## config.mk

```make
export PLATFORM = asap7
export DESIGN_NAME = cube_face_color_buffer
export DESIGN_NICKNAME = d
export VERILOG_FILES = /design/src/rtl/cube_pkg.sv /design/src/rtl/cube_face_bank.sv /design/src/rtl/cube_face_color_buffer.sv
export SDC_FILE = /design/constraint.sdc
export NUM_CORES = 1
export LEC_CHECK = 0
export ABC_AREA = 1
export BUFFER_PORTS_ARGS = -buffer_cell BUFx2_ASAP7_75t_R
export CELL_PAD_IN_SITES_DETAIL_PLACEMENT = 1
export CELL_PAD_IN_SITES_GLOBAL_PLACEMENT = 2
export CORE_MARGIN = 1
export CORE_UTILIZATION = 42
export CORNER = TC
export CTS_CLUSTER_DIAMETER = 30
export CTS_CLUSTER_SIZE = 8
export DETAILED_ROUTE_END_ITERATION = 10
export GPL_TIMING_DRIVEN = 0
export PLACE_DENSITY = 0.83
export SYNTH_ARGS = -nofsm -noshare
export SYNTH_HDL_FRONTEND = slang
export SYNTH_SLANG_ARGS = --single-unit
```

## constraint.sdc

```tcl
# times in ps, capacitances in fF
create_clock -name clk -period 373 [get_ports clk]
set_clock_uncertainty 20 [all_clocks]
set_input_delay 37.3 -clock clk [delete_from_list [all_inputs] [get_ports clk]]
set_output_delay 37.3 -clock clk [all_outputs]
set_load 2 [all_outputs]
```

## src/rtl/cube_pkg.sv

```systemverilog
// Shared types and constants for the cube face colour buffer: colour codes,
// face indices, controller states and the EMPTY marker.
package cube_pkg;

    localparam int COLOR_W = 3;

    typedef enum logic [COLOR_W-1:0] {
        W     = 3'd0,
        Y     = 3'd1,
        R     = 3'd2,
        O     = 3'd3,
        B     = 3'd4,
        G     = 3'd5,
        EMPTY = 3'd7
    } color_e;

    localparam logic [COLOR_W-1:0] EMPTY_CODE = 3'b111;

    // Face indices carry a prefix so they do not collide with the colour literals B and R.
    localparam logic [2:0] FACE_U = 3'd0;
    localparam logic [2:0] FACE_D = 3'd1;
    localparam logic [2:0] FACE_F = 3'd2;
    localparam logic [2:0] FACE_B = 3'd3;
    localparam logic [2:0] FACE_L = 3'd4;
    localparam logic [2:0] FACE_R = 3'd5;

    typedef enum logic [1:0] {
        IDLE  = 2'd0,
        LATCH = 2'd1,
        SCAN  = 2'd2,
        DONE  = 2'd3
    } state_e;

    function automatic logic face_in_range(input logic [2:0] face, input int faces);
        return (32'(face) < faces);
    endfunction

endpackage

```

## src/rtl/cube_face_bank.sv

```systemverilog
// Facelet cell array with one write port and a registered, packed per-face
// read port. Out-of-range read faces return all-EMPTY.
module cube_face_bank
    import cube_pkg::*;
#(
    parameter int GRID  = 3,
    parameter int CW    = 3,
    parameter int FACES = 6,
    parameter int N     = GRID * GRID,
    parameter int IDXW  = (N > 1) ? $clog2(N) : 1
) (
    input  logic              clk,
    input  logic              rst,
    input  logic              we,
    input  logic [2:0]        wr_face,
    input  logic [IDXW-1:0]   wr_idx,
    input  logic [CW-1:0]     wr_data,
    input  logic [2:0]        rd_face,
    output logic [N*CW-1:0]   face_dout
);

    logic [CW-1:0]   mem [FACES][N];
    logic [N*CW-1:0] face_dout_reg;
    logic [N*CW-1:0] face_dout_next;
    logic            rd_ok;

    // Reset must wipe every cell in a single edge, so the array carries a reset.
    always_ff @(posedge clk) begin
        if (rst) begin
            for (int f = 0; f < FACES; f++) begin
                for (int i = 0; i < N; i++) begin
                    mem[f][i] <= '1;
                end
            end
        end else if (we) begin
            mem[wr_face][wr_idx] <= wr_data;
        end
    end

    assign rd_ok = face_in_range(rd_face, FACES);

    generate
        for (genvar gi = 0; gi < N; gi++) begin : g_rd
            assign face_dout_next[gi*CW +: CW] = rd_ok ? mem[rd_face][gi] : '1;
        end
    endgenerate

    // Read sees the array before this edge's write: same-cell collisions return old data.
    always_ff @(posedge clk) begin
        if (rst) begin
            face_dout_reg <= '1;
        end else begin
            face_dout_reg <= face_dout_next;
        end
    end

    assign face_dout = face_dout_reg;

endmodule

```

## src/rtl/cube_face_color_buffer.sv

```systemverilog
// Command-driven colour store for an N x N cube: serial masked write/clear of
// one face per command. Define CUBE_FACE_COMPLETE_EN to add face_complete.
module cube_face_color_buffer
    import cube_pkg::*;
#(
    parameter int GRID  = 3,
    parameter int CW    = 3,
    parameter int FACES = 6
) (
    input  logic                   clk,
    input  logic                   rst,
    input  logic                   enable,
    input  logic [2:0]             face_sel,
    input  logic [GRID*GRID-1:0]   position_mask,
    input  logic [CW-1:0]          color_coding,
    input  logic                   clear,
    input  logic [2:0]             rd_face,
    output logic [GRID*GRID*CW-1:0] face_dout,
    output logic                   busy,
    output logic                   done,
    output logic                   err
`ifdef CUBE_FACE_COMPLETE_EN
    ,
    output logic [FACES-1:0]       face_complete
`endif
);

    localparam int N    = GRID * GRID;
    localparam int IDXW = (N > 1) ? $clog2(N) : 1;
    localparam logic [IDXW-1:0] LAST_IDX = IDXW'(N - 1);

    state_e          state_reg, state_next;
    logic [IDXW-1:0] idx_reg, idx_next;
    logic [2:0]      face_reg, face_next;
    logic [N-1:0]    mask_reg, mask_next;
    logic [CW-1:0]   color_reg, color_next;
    logic            clear_reg, clear_next;
    logic            err_reg, err_next;
    logic            we;
    logic [CW-1:0]   wr_data;

    always_ff @(posedge clk) begin
        if (rst) begin
            state_reg <= IDLE;
            idx_reg   <= '0;
            face_reg  <= '0;
            mask_reg  <= '0;
            color_reg <= '0;
            clear_reg <= 1'b0;
            err_reg   <= 1'b0;
        end else begin
            state_reg <= state_next;
            idx_reg   <= idx_next;
            face_reg  <= face_next;
            mask_reg  <= mask_next;
            color_reg <= color_next;
            clear_reg <= clear_next;
            err_reg   <= err_next;
        end
    end

    always_comb begin
        state_next = state_reg;
        idx_next   = idx_reg;
        face_next  = face_reg;
        mask_next  = mask_reg;
        color_next = color_reg;
        clear_next = clear_reg;
        err_next   = err_reg;
        we         = 1'b0;
        case (state_reg)
            IDLE: begin
                if (enable) begin
                    face_next  = face_sel;
                    mask_next  = position_mask;
                    color_next = color_coding;
                    clear_next = clear;
                    state_next = LATCH;
                end
            end
            LATCH: begin
                idx_next = '0;
                if (!face_in_range(face_reg, FACES)) begin
                    err_next   = 1'b1;
                    state_next = DONE;
                end else begin
                    err_next   = 1'b0;
                    state_next = SCAN;
                end
            end
            SCAN: begin
                we       = clear_reg | mask_reg[idx_reg];
                idx_next = idx_reg + IDXW'(1);
                if (idx_reg == LAST_IDX) begin
                    state_next = DONE;
                end
            end
            DONE: begin
                state_next = IDLE;
            end
            default: begin
                state_next = IDLE;
            end
        endcase
    end

    assign wr_data = clear_reg ? '1 : color_reg;
    assign busy    = (state_reg != IDLE);
    assign done    = (state_reg == DONE);
    assign err     = done & err_reg;

    cube_face_bank #(
        .GRID  (GRID),
        .CW    (CW),
        .FACES (FACES)
    ) u_bank (
        .clk       (clk),
        .rst       (rst),
        .we        (we),
        .wr_face   (face_reg),
        .wr_idx    (idx_reg),
        .wr_data   (wr_data),
        .rd_face   (rd_face),
        .face_dout (face_dout)
    );

`ifdef CUBE_FACE_COMPLETE_EN
    // A clear write drops the facelet's written bit; any colour write sets it.
    generate
        for (genvar gi = 0; gi < FACES; gi++) begin : g_face
            logic [N-1:0] written_reg;
            logic         complete_reg;

            always_ff @(posedge clk) begin
                if (rst) begin
                    written_reg  <= '0;
                    complete_reg <= 1'b0;
                end else begin
                    if (we && (face_reg == 3'(gi))) begin
                        written_reg[idx_reg] <= ~clear_reg;
                    end
                    complete_reg <= &written_reg;
                end
            end

            assign face_complete[gi] = complete_reg;
        end
    endgenerate
`endif

endmodule

```

==> flow_summary.ini, run 1 <==
[worst_setup_path]
kind_of_end_point_of_the_critical_path = flip-flop
critPathSlowestCell = DFFHQNx1_ASAP7_75t_R
cpPeakStageDelay_ps = 59
crit_path_end = u_bank.mem[2][24]
setup.reg_to_reg.worst_slack_ps = 6
worst_setup_path_startpoint = idx_reg[1]
reg2reg_from = idx_reg[1]
cp_data_arrival_time_ps = 428
ordered_cell_list_for_the_critical_path = BUFx12f -> AND2x4 -> NAND2x2 -> OAI21x1 -> AOI21x1 -> AOI21x1 -> BUFx6f -> BUFx12f -> NAND3x2 -> NOR2x1 -> AOI21x1
reg2reg_to = u_bank.mem[2][24]
timing.critical_path.required_ps = 435
cell_repeated_most_along_the_worst_path = AOI21x1_ASAP7_75t_R
critPathKind = reg -> reg
startpoint_type = flip-flop
reg2regPathDepth = 11
critical_path_peak_fanout = 10

[logic_synthesis]
synth_top_cells_by_area = DFFHQNx1_ASAP7_75t_R (41%), AOI21x1_ASAP7_75t_R (16%), AO21x1_ASAP7_75t_R (12%)
synthFlopType = DFFHQNx1_ASAP7_75t_R
synth_area_um2 = 190
synthesis.area_per_instance_um2 = 0.134
asyncSetResetFlopFracSynth_pct = 0
synthesis.nets = 1437
netlist-cell-type-count = 23
syn_inst = 1415
synth.most_common_cell = DFFHQNx1_ASAP7_75t_R
postSynthRegisterBits = 266
number_of_warnings_issued_by_yosys = 1
post_synth_most_frequent_cells = DFFHQNx1_ASAP7_75t_R (266), AOI21x1_ASAP7_75t_R (260), AO21x1_ASAP7_75t_R (258), NOR2x1_ASAP7_75t_R (246), BUFx2_ASAP7_75t_R (91)
synth-seq-area-share_pct = 40.8
synth_largest_area_cell = DFFHQNx1_ASAP7_75t_R
post-synth-top-area-fraction_pct = 40.8

[place]
port-buffer-count = 47
post_dp_cell_area_um2 = 198
post_place_setup_slack_ps = -37.4
detailedPlacementHpwl_um = 4010
gp_congestion = 0.617

[power]
power.total_mw = 1.82
pwr_density_cell_nw_per_um2 = 8490
net_switching_power_of_the_design_mw = 0.516
vdd_ir_drop_max_mv = 3.37
clockPowerShare_pct = 35.9
p_int_mw = 1.31
share_seq_of_total_power_pct = 47.8
switching_share_pct = 28.3
comb_power_share_pct = 16.4
power.static_leakage_nw = 190

[route]
detail_route.vias_per_cell = 8.06
dr.first_iter.drc_count = 231
detail_route.drc_violations = 0
postRouteWirelength_um = 5780
via_total_after_detailed_routing = 13900
avgRoutedWirePerCell_um = 3.35
detailedRoute.firstPassIterationCount = 4
drtAntennaViolNets = 0

[cells_and_area]
multiInputGateArea_um2 = 105
max_reg_flops = 216
final_layout_size_suffix_gt1_share_pct = 24.4
design_area_um2 = 214
area_growth_pct = 12.8
utilization_pct = 48.0
fill_cells = 2814
layout.nets = 1589
antenna_cells = 0
area.sequential_um2 = 77.6

[run_status]
status = complete, no violations

[timing]
final.setup.worst_slack_ps = 6.44
fmax_mhz = 2730
final_hold_viols = 0
setup_violations = 0
share_of_the_clock_period_used_by_the_worst_path_after_layout_pct = 98.3
max-slew-margin-rel_pct = 47.1
worst-slew-pin-transition_ps = 169
report.final.slew_viol_count = 0
finalCriticalPeriod_ps = 367

[hold_path]
hold-path-cell-count = 6
hp-class = in -> reg

[grt]
grt_pass1_vias = 12800
grt_first_pass_wirelength_um = 8190
grt_util_all_layers_pct = 12.9
grt_max_degree = 11
grt.overflow.total = 0

[clocking]
maximum_buffer_depth_of_the_clock_tree = 3
cts.sinks = 266
cts_root_buffer = BUFx4_ASAP7_75t_R
ctsHtreeMaxLevel = 2
cts_buffers = 39
worstSkewPairLatency_ps = 101
cts_tree = done
clk_transition_reported_paths_ps = 14

[die]
floorplan.core_area_um2 = 447
rows = 78
chipHeight_um = 23.3
design.die.area_um2 = 542
start_util_pct = 42.6
die_x_um = 23.3
floorplan.io_pins = 52

[job]
timing.max_cap.violations = 0
## worst max-delay path: cells and delay by family (launching register included)
kind | cells | cell delay (ps)
AND/OR/NAND/NOR | 4 | 95
buffers and inverters | 3 | 78
AO/OA/AOI/OAI | 4 | 69
flip-flops | 1 | 59
## power by group through the flow
stage               registers (mW)  logic, mW  clock network (mW)
global route                 0.870      0.306               0.682
CTS                          0.870      0.293               0.653
detailed placement           0.894      0.274                   0
finish                       0.870      0.298               0.653
global placement             0.894      0.273                   0
floorplan                    0.893      0.203                   0
## stage by stage
step / hold WS [ps] / setup TNS (ps) / cells
6_report: 6.64 / 0 / 1724
5_1_grt: 0.00507 / -0.0721 / 1724
2_1_floorplan: 30.6 / 0 / 1415
4_1_cts: 2.64 / -40.8 / 1719
3_5_place_dp: 32.3 / -5669 / 1618
3_3_place_gp: 31.8 / -4897 / 1618
## kinds of logic (layout without fill, tap and decap cells)
kind of cell    Yosys count  count (layout)  share of synthesized area [%]
simple gates            417             417                           22.8
flops                   266             266                           40.8
buf+inv                 169             322                           5.90
compound gates          563             563                           30.6
## per-layer routing
metal	track usage (%)	up-vias	share of wire, %	routed length [um]
M1	-	5037	-	-
M2	29.5	7959	37	2150
M3	27.9	798	51	2950
M4	2.36	96	9.2	532
M5	2.63	0	2.4	138
M6	0	0	0	0
M7	0	-	0	0
## placed cells by master (no fill, tap or decap), types with 6 or more instances in the layout
cell type,synthesis,final
AND2x2_ASAP7_75t_R,49,49
AND3x1_ASAP7_75t_R,8,8
AO21x1_ASAP7_75t_R,258,258
AOI21x1_ASAP7_75t_R,260,260
BUFx2_ASAP7_75t_R,91,193
BUFx3_ASAP7_75t_R,14,14
BUFx6f_ASAP7_75t_R,0,6
BUFx8_ASAP7_75t_R,0,36
DFFHQNx1_ASAP7_75t_R,266,266
INVx1_ASAP7_75t_R,59,58
NAND2x1_ASAP7_75t_R,17,17
NAND3x1_ASAP7_75t_R,83,55
NAND3x2_ASAP7_75t_R,0,28
NOR2x1_ASAP7_75t_R,246,245
NOR2x2_ASAP7_75t_R,9,10
OA211x2_ASAP7_75t_R,23,23
OAI21x1_ASAP7_75t_R,15,15
## worst min path at each step
stage / startpoint / end / slack, ps
after global placement: u_bank.mem[0][11] / u_bank.mem[0][11] / 32
after global routing: position_mask[5] / mask_reg[5] / 0.005
after detailed placement: u_bank.mem[4][26] / u_bank.mem[4][26] / 32
final: position_mask[5] / mask_reg[5] / 7
after floorplan: u_bank.mem[1][17] / u_bank.mem[1][17] / 31
after CTS: position_mask[5] / mask_reg[5] / 3
## area by class of cell
class | instances | share of cell area [%]
Buffer | 107 | 4.25
Clock buffer | 41 | 3.17
Inverter | 62 | 1.33
Sequential cell | 266 | 36.2
Multi-Input combinational cell | 980 | 49.0
Timing Repair Buffer | 111 | 3.89
Tap cell | 156 | 2.12
Clock inverter | 1 | 0.0476
## timing repair
item,in CTS,in global routing
hold endpoints to repair,140,0
setup buffers,4,5
pin swaps,2,3
resized for setup,49,8
endpoints found under the setup margin,180,174
hold buffers,55,0
Note: power is estimated with default switching activity, not from simulation.
==> run 2: changes to the inputs <==
CORE_UTILIZATION = 43   (was 42)
CTS_BUF_LIST = BUFx4_ASAP7_75t_R BUFx8_ASAP7_75t_R   (was default)
PLACE_DENSITY = 0.85   (was 0.83)
==> flow_summary.ini, run 2 (same netlist as run 1, synthesis figures left out) <==
[cells_and_area]
layout.cells.most_common = DFFHQNx1_ASAP7_75t_R
final_layout_size_suffix_gt1_share_pct = 24.0
layoutNonFillerInstCount = 1735
antenna_cells = 0
area_growth_pct = 12.5
layout.nets = 1601
layout_common_cells = DFFHQNx1_ASAP7_75t_R (266), AOI21x1_ASAP7_75t_R (260), AO21x1_ASAP7_75t_R (258)
fill_cells = 2842
max_reg_flops = 216
design_area_um2 = 214

[worst_setup_path]
startpoint_type = flip-flop
kind_of_end_point_of_the_critical_path = flip-flop
critical_path_peak_fanout = 13
critPathKind = reg -> reg
timing.critical_path.required_ps = 438
cp_data_arrival_time_ps = 431

[route]
drtAntennaViolNets = 0
via_total_after_detailed_routing = 13800
detailedRoute.firstPassIterationCount = 4
postRouteWirelength_um = 5560
routed-wl-m4_um = 526
m3WireLength_um = 2750
avgRoutedWirePerCell_um = 3.20
detail_route.drc_violations = 0
detail_route.vias_per_cell = 7.98
dr.first_iter.drc_count = 134
detail_route.wirelength.m2_um = 2180

[timing]
max-slew-margin-rel_pct = 45.4
setup_violations = 0
finalCriticalPeriod_ps = 366
finalHoldWorstSlack_ps = 7.11
worst-slew-pin-transition_ps = 175
rsz_0062_raised_after_global_routing = yes
fmax_mhz = 2730
final_hold_viols = 0
report.final.slew_viol_count = 0
final.setup.worst_slack_ps = 6.53
share_of_the_clock_period_used_by_the_worst_path_after_layout_pct = 98.2

[power]
power.total_mw = 1.81
power.static_leakage_nw = 193
vdd_ir_drop_max_mv = 2.62
pwr_density_cell_nw_per_um2 = 8460

[clocking]
cts_root_buffer = BUFx4_ASAP7_75t_R
ctsHtreeMaxLevel = 2
worstSkewPairLatency_ps = 101
cts.sinks = 266
maximum_buffer_depth_of_the_clock_tree = 3
cts_buffers = 39
cts_tree = done
clk_transition_reported_paths_ps = 13

[die]
floorplan.core_area_um2 = 437
rows = 77
start_util_pct = 43.6
floorplan.io_pins = 52
design.die.area_um2 = 530
chipHeight_um = 23.0
die_x_um = 23.0

[place]
gp_congestion = 0.606
detailedPlacementHpwl_um = 3940
port-buffer-count = 47
post_dp_cell_area_um2 = 198
placed_cells_incl_taps = 1616
post_place_setup_slack_ps = -30.4

[hold_path]
hp-class = in -> reg

[grt]
grt_pass1_vias = 12700
grt_util_all_layers_pct = 12.6
grt_max_degree = 11
grt.overflow.total = 0
grt_first_pass_wirelength_um = 7970

[job]
timing.max_cap.violations = 0

[run_status]
status = complete, no violations
[run 2: cell count changes in the layout (fill, tap and decap cells not counted), sizes merged]
cell and delta:
INV +2, BUF +11
[run 2: timing repair]
item,CTS,global route
resized for setup,33,13
pin swaps,1,3
hold buffers,54,1
setup buffers,4,14
cloned,0,3
endpoints found under the setup margin,180,88
endpoints found under the hold margin,166,1
[run 2: per-stage QoR]
step | TNS [ps] | utilization, %
finish | 0 | 49.0
global route | -5.30 | 49.0
CTS | 0 | 48.5
detailed placement | -4107 | 45.4
global placement | -3280 | 45.4
floorplan | 0 | -
[run 2: worst paths after layout]
path	start	endpoint	slack [ps]	depth (start not counted)
min	position_mask[5]	mask_reg[5]	7	6
max reg2reg	idx_reg[0]	u_bank.mem[6][21]	7	11
min reg2reg	u_bank.mem[4][3]	u_bank.mem[4][3]	32	1
max	idx_reg[0]	u_bank.mem[6][21]	7	11
[run 2: layout make-up]
class	instances	area [um^2]	share of cell area [%]
multi-input cells	980	103	48.2
flip-flops and latches	266	77.6	36.2
repair buffers	123	9.59	4.48
plain buffers	107	9.40	4.39
clock buffers	40	6.63	3.10
well taps	154	4.49	2.10
inverters	62	2.86	1.34
clock inverters	3	0.262	0.123
[run 2: worst max-delay path, stage by stage, from the launching register on]
cell and delay (ps):
DFFHQNx1_ASAP7_75t_R 52, BUFx12_ASAP7_75t_R 32, AND2x4_ASAP7_75t_R 24, NAND2x2_ASAP7_75t_R 12, OAI21x1_ASAP7_75t_R 20, AOI21x1_ASAP7_75t_R 19
AOI21x1_ASAP7_75t_R 13, BUFx10_ASAP7_75t_R 29, BUFx12f_ASAP7_75t_R 34, NAND3x2_ASAP7_75t_R 29, NOR2x1_ASAP7_75t_R 23, AOI21x1_ASAP7_75t_R 17
[run 2: power breakdown]
part	switching [mW]	internal, mW	total [mW]
clock	0.308	0.343	0.651
combinational	0.197	0.0930	0.290
sequential	0.00753	0.862	0.870
[run 2: routing by layer]
metal | global-route usage [%] | up-vias | part of all wire (%)
M1 | - | 5079 | -
M2 | 29.9 | 7896 | 39
M3 | 26.0 | 779 | 49
M4 | 2.87 | 91 | 9.5
M5 | 2.19 | 0 | 1.7
M6 | 0 | 0 | 0
M7 | 0 | - | 0
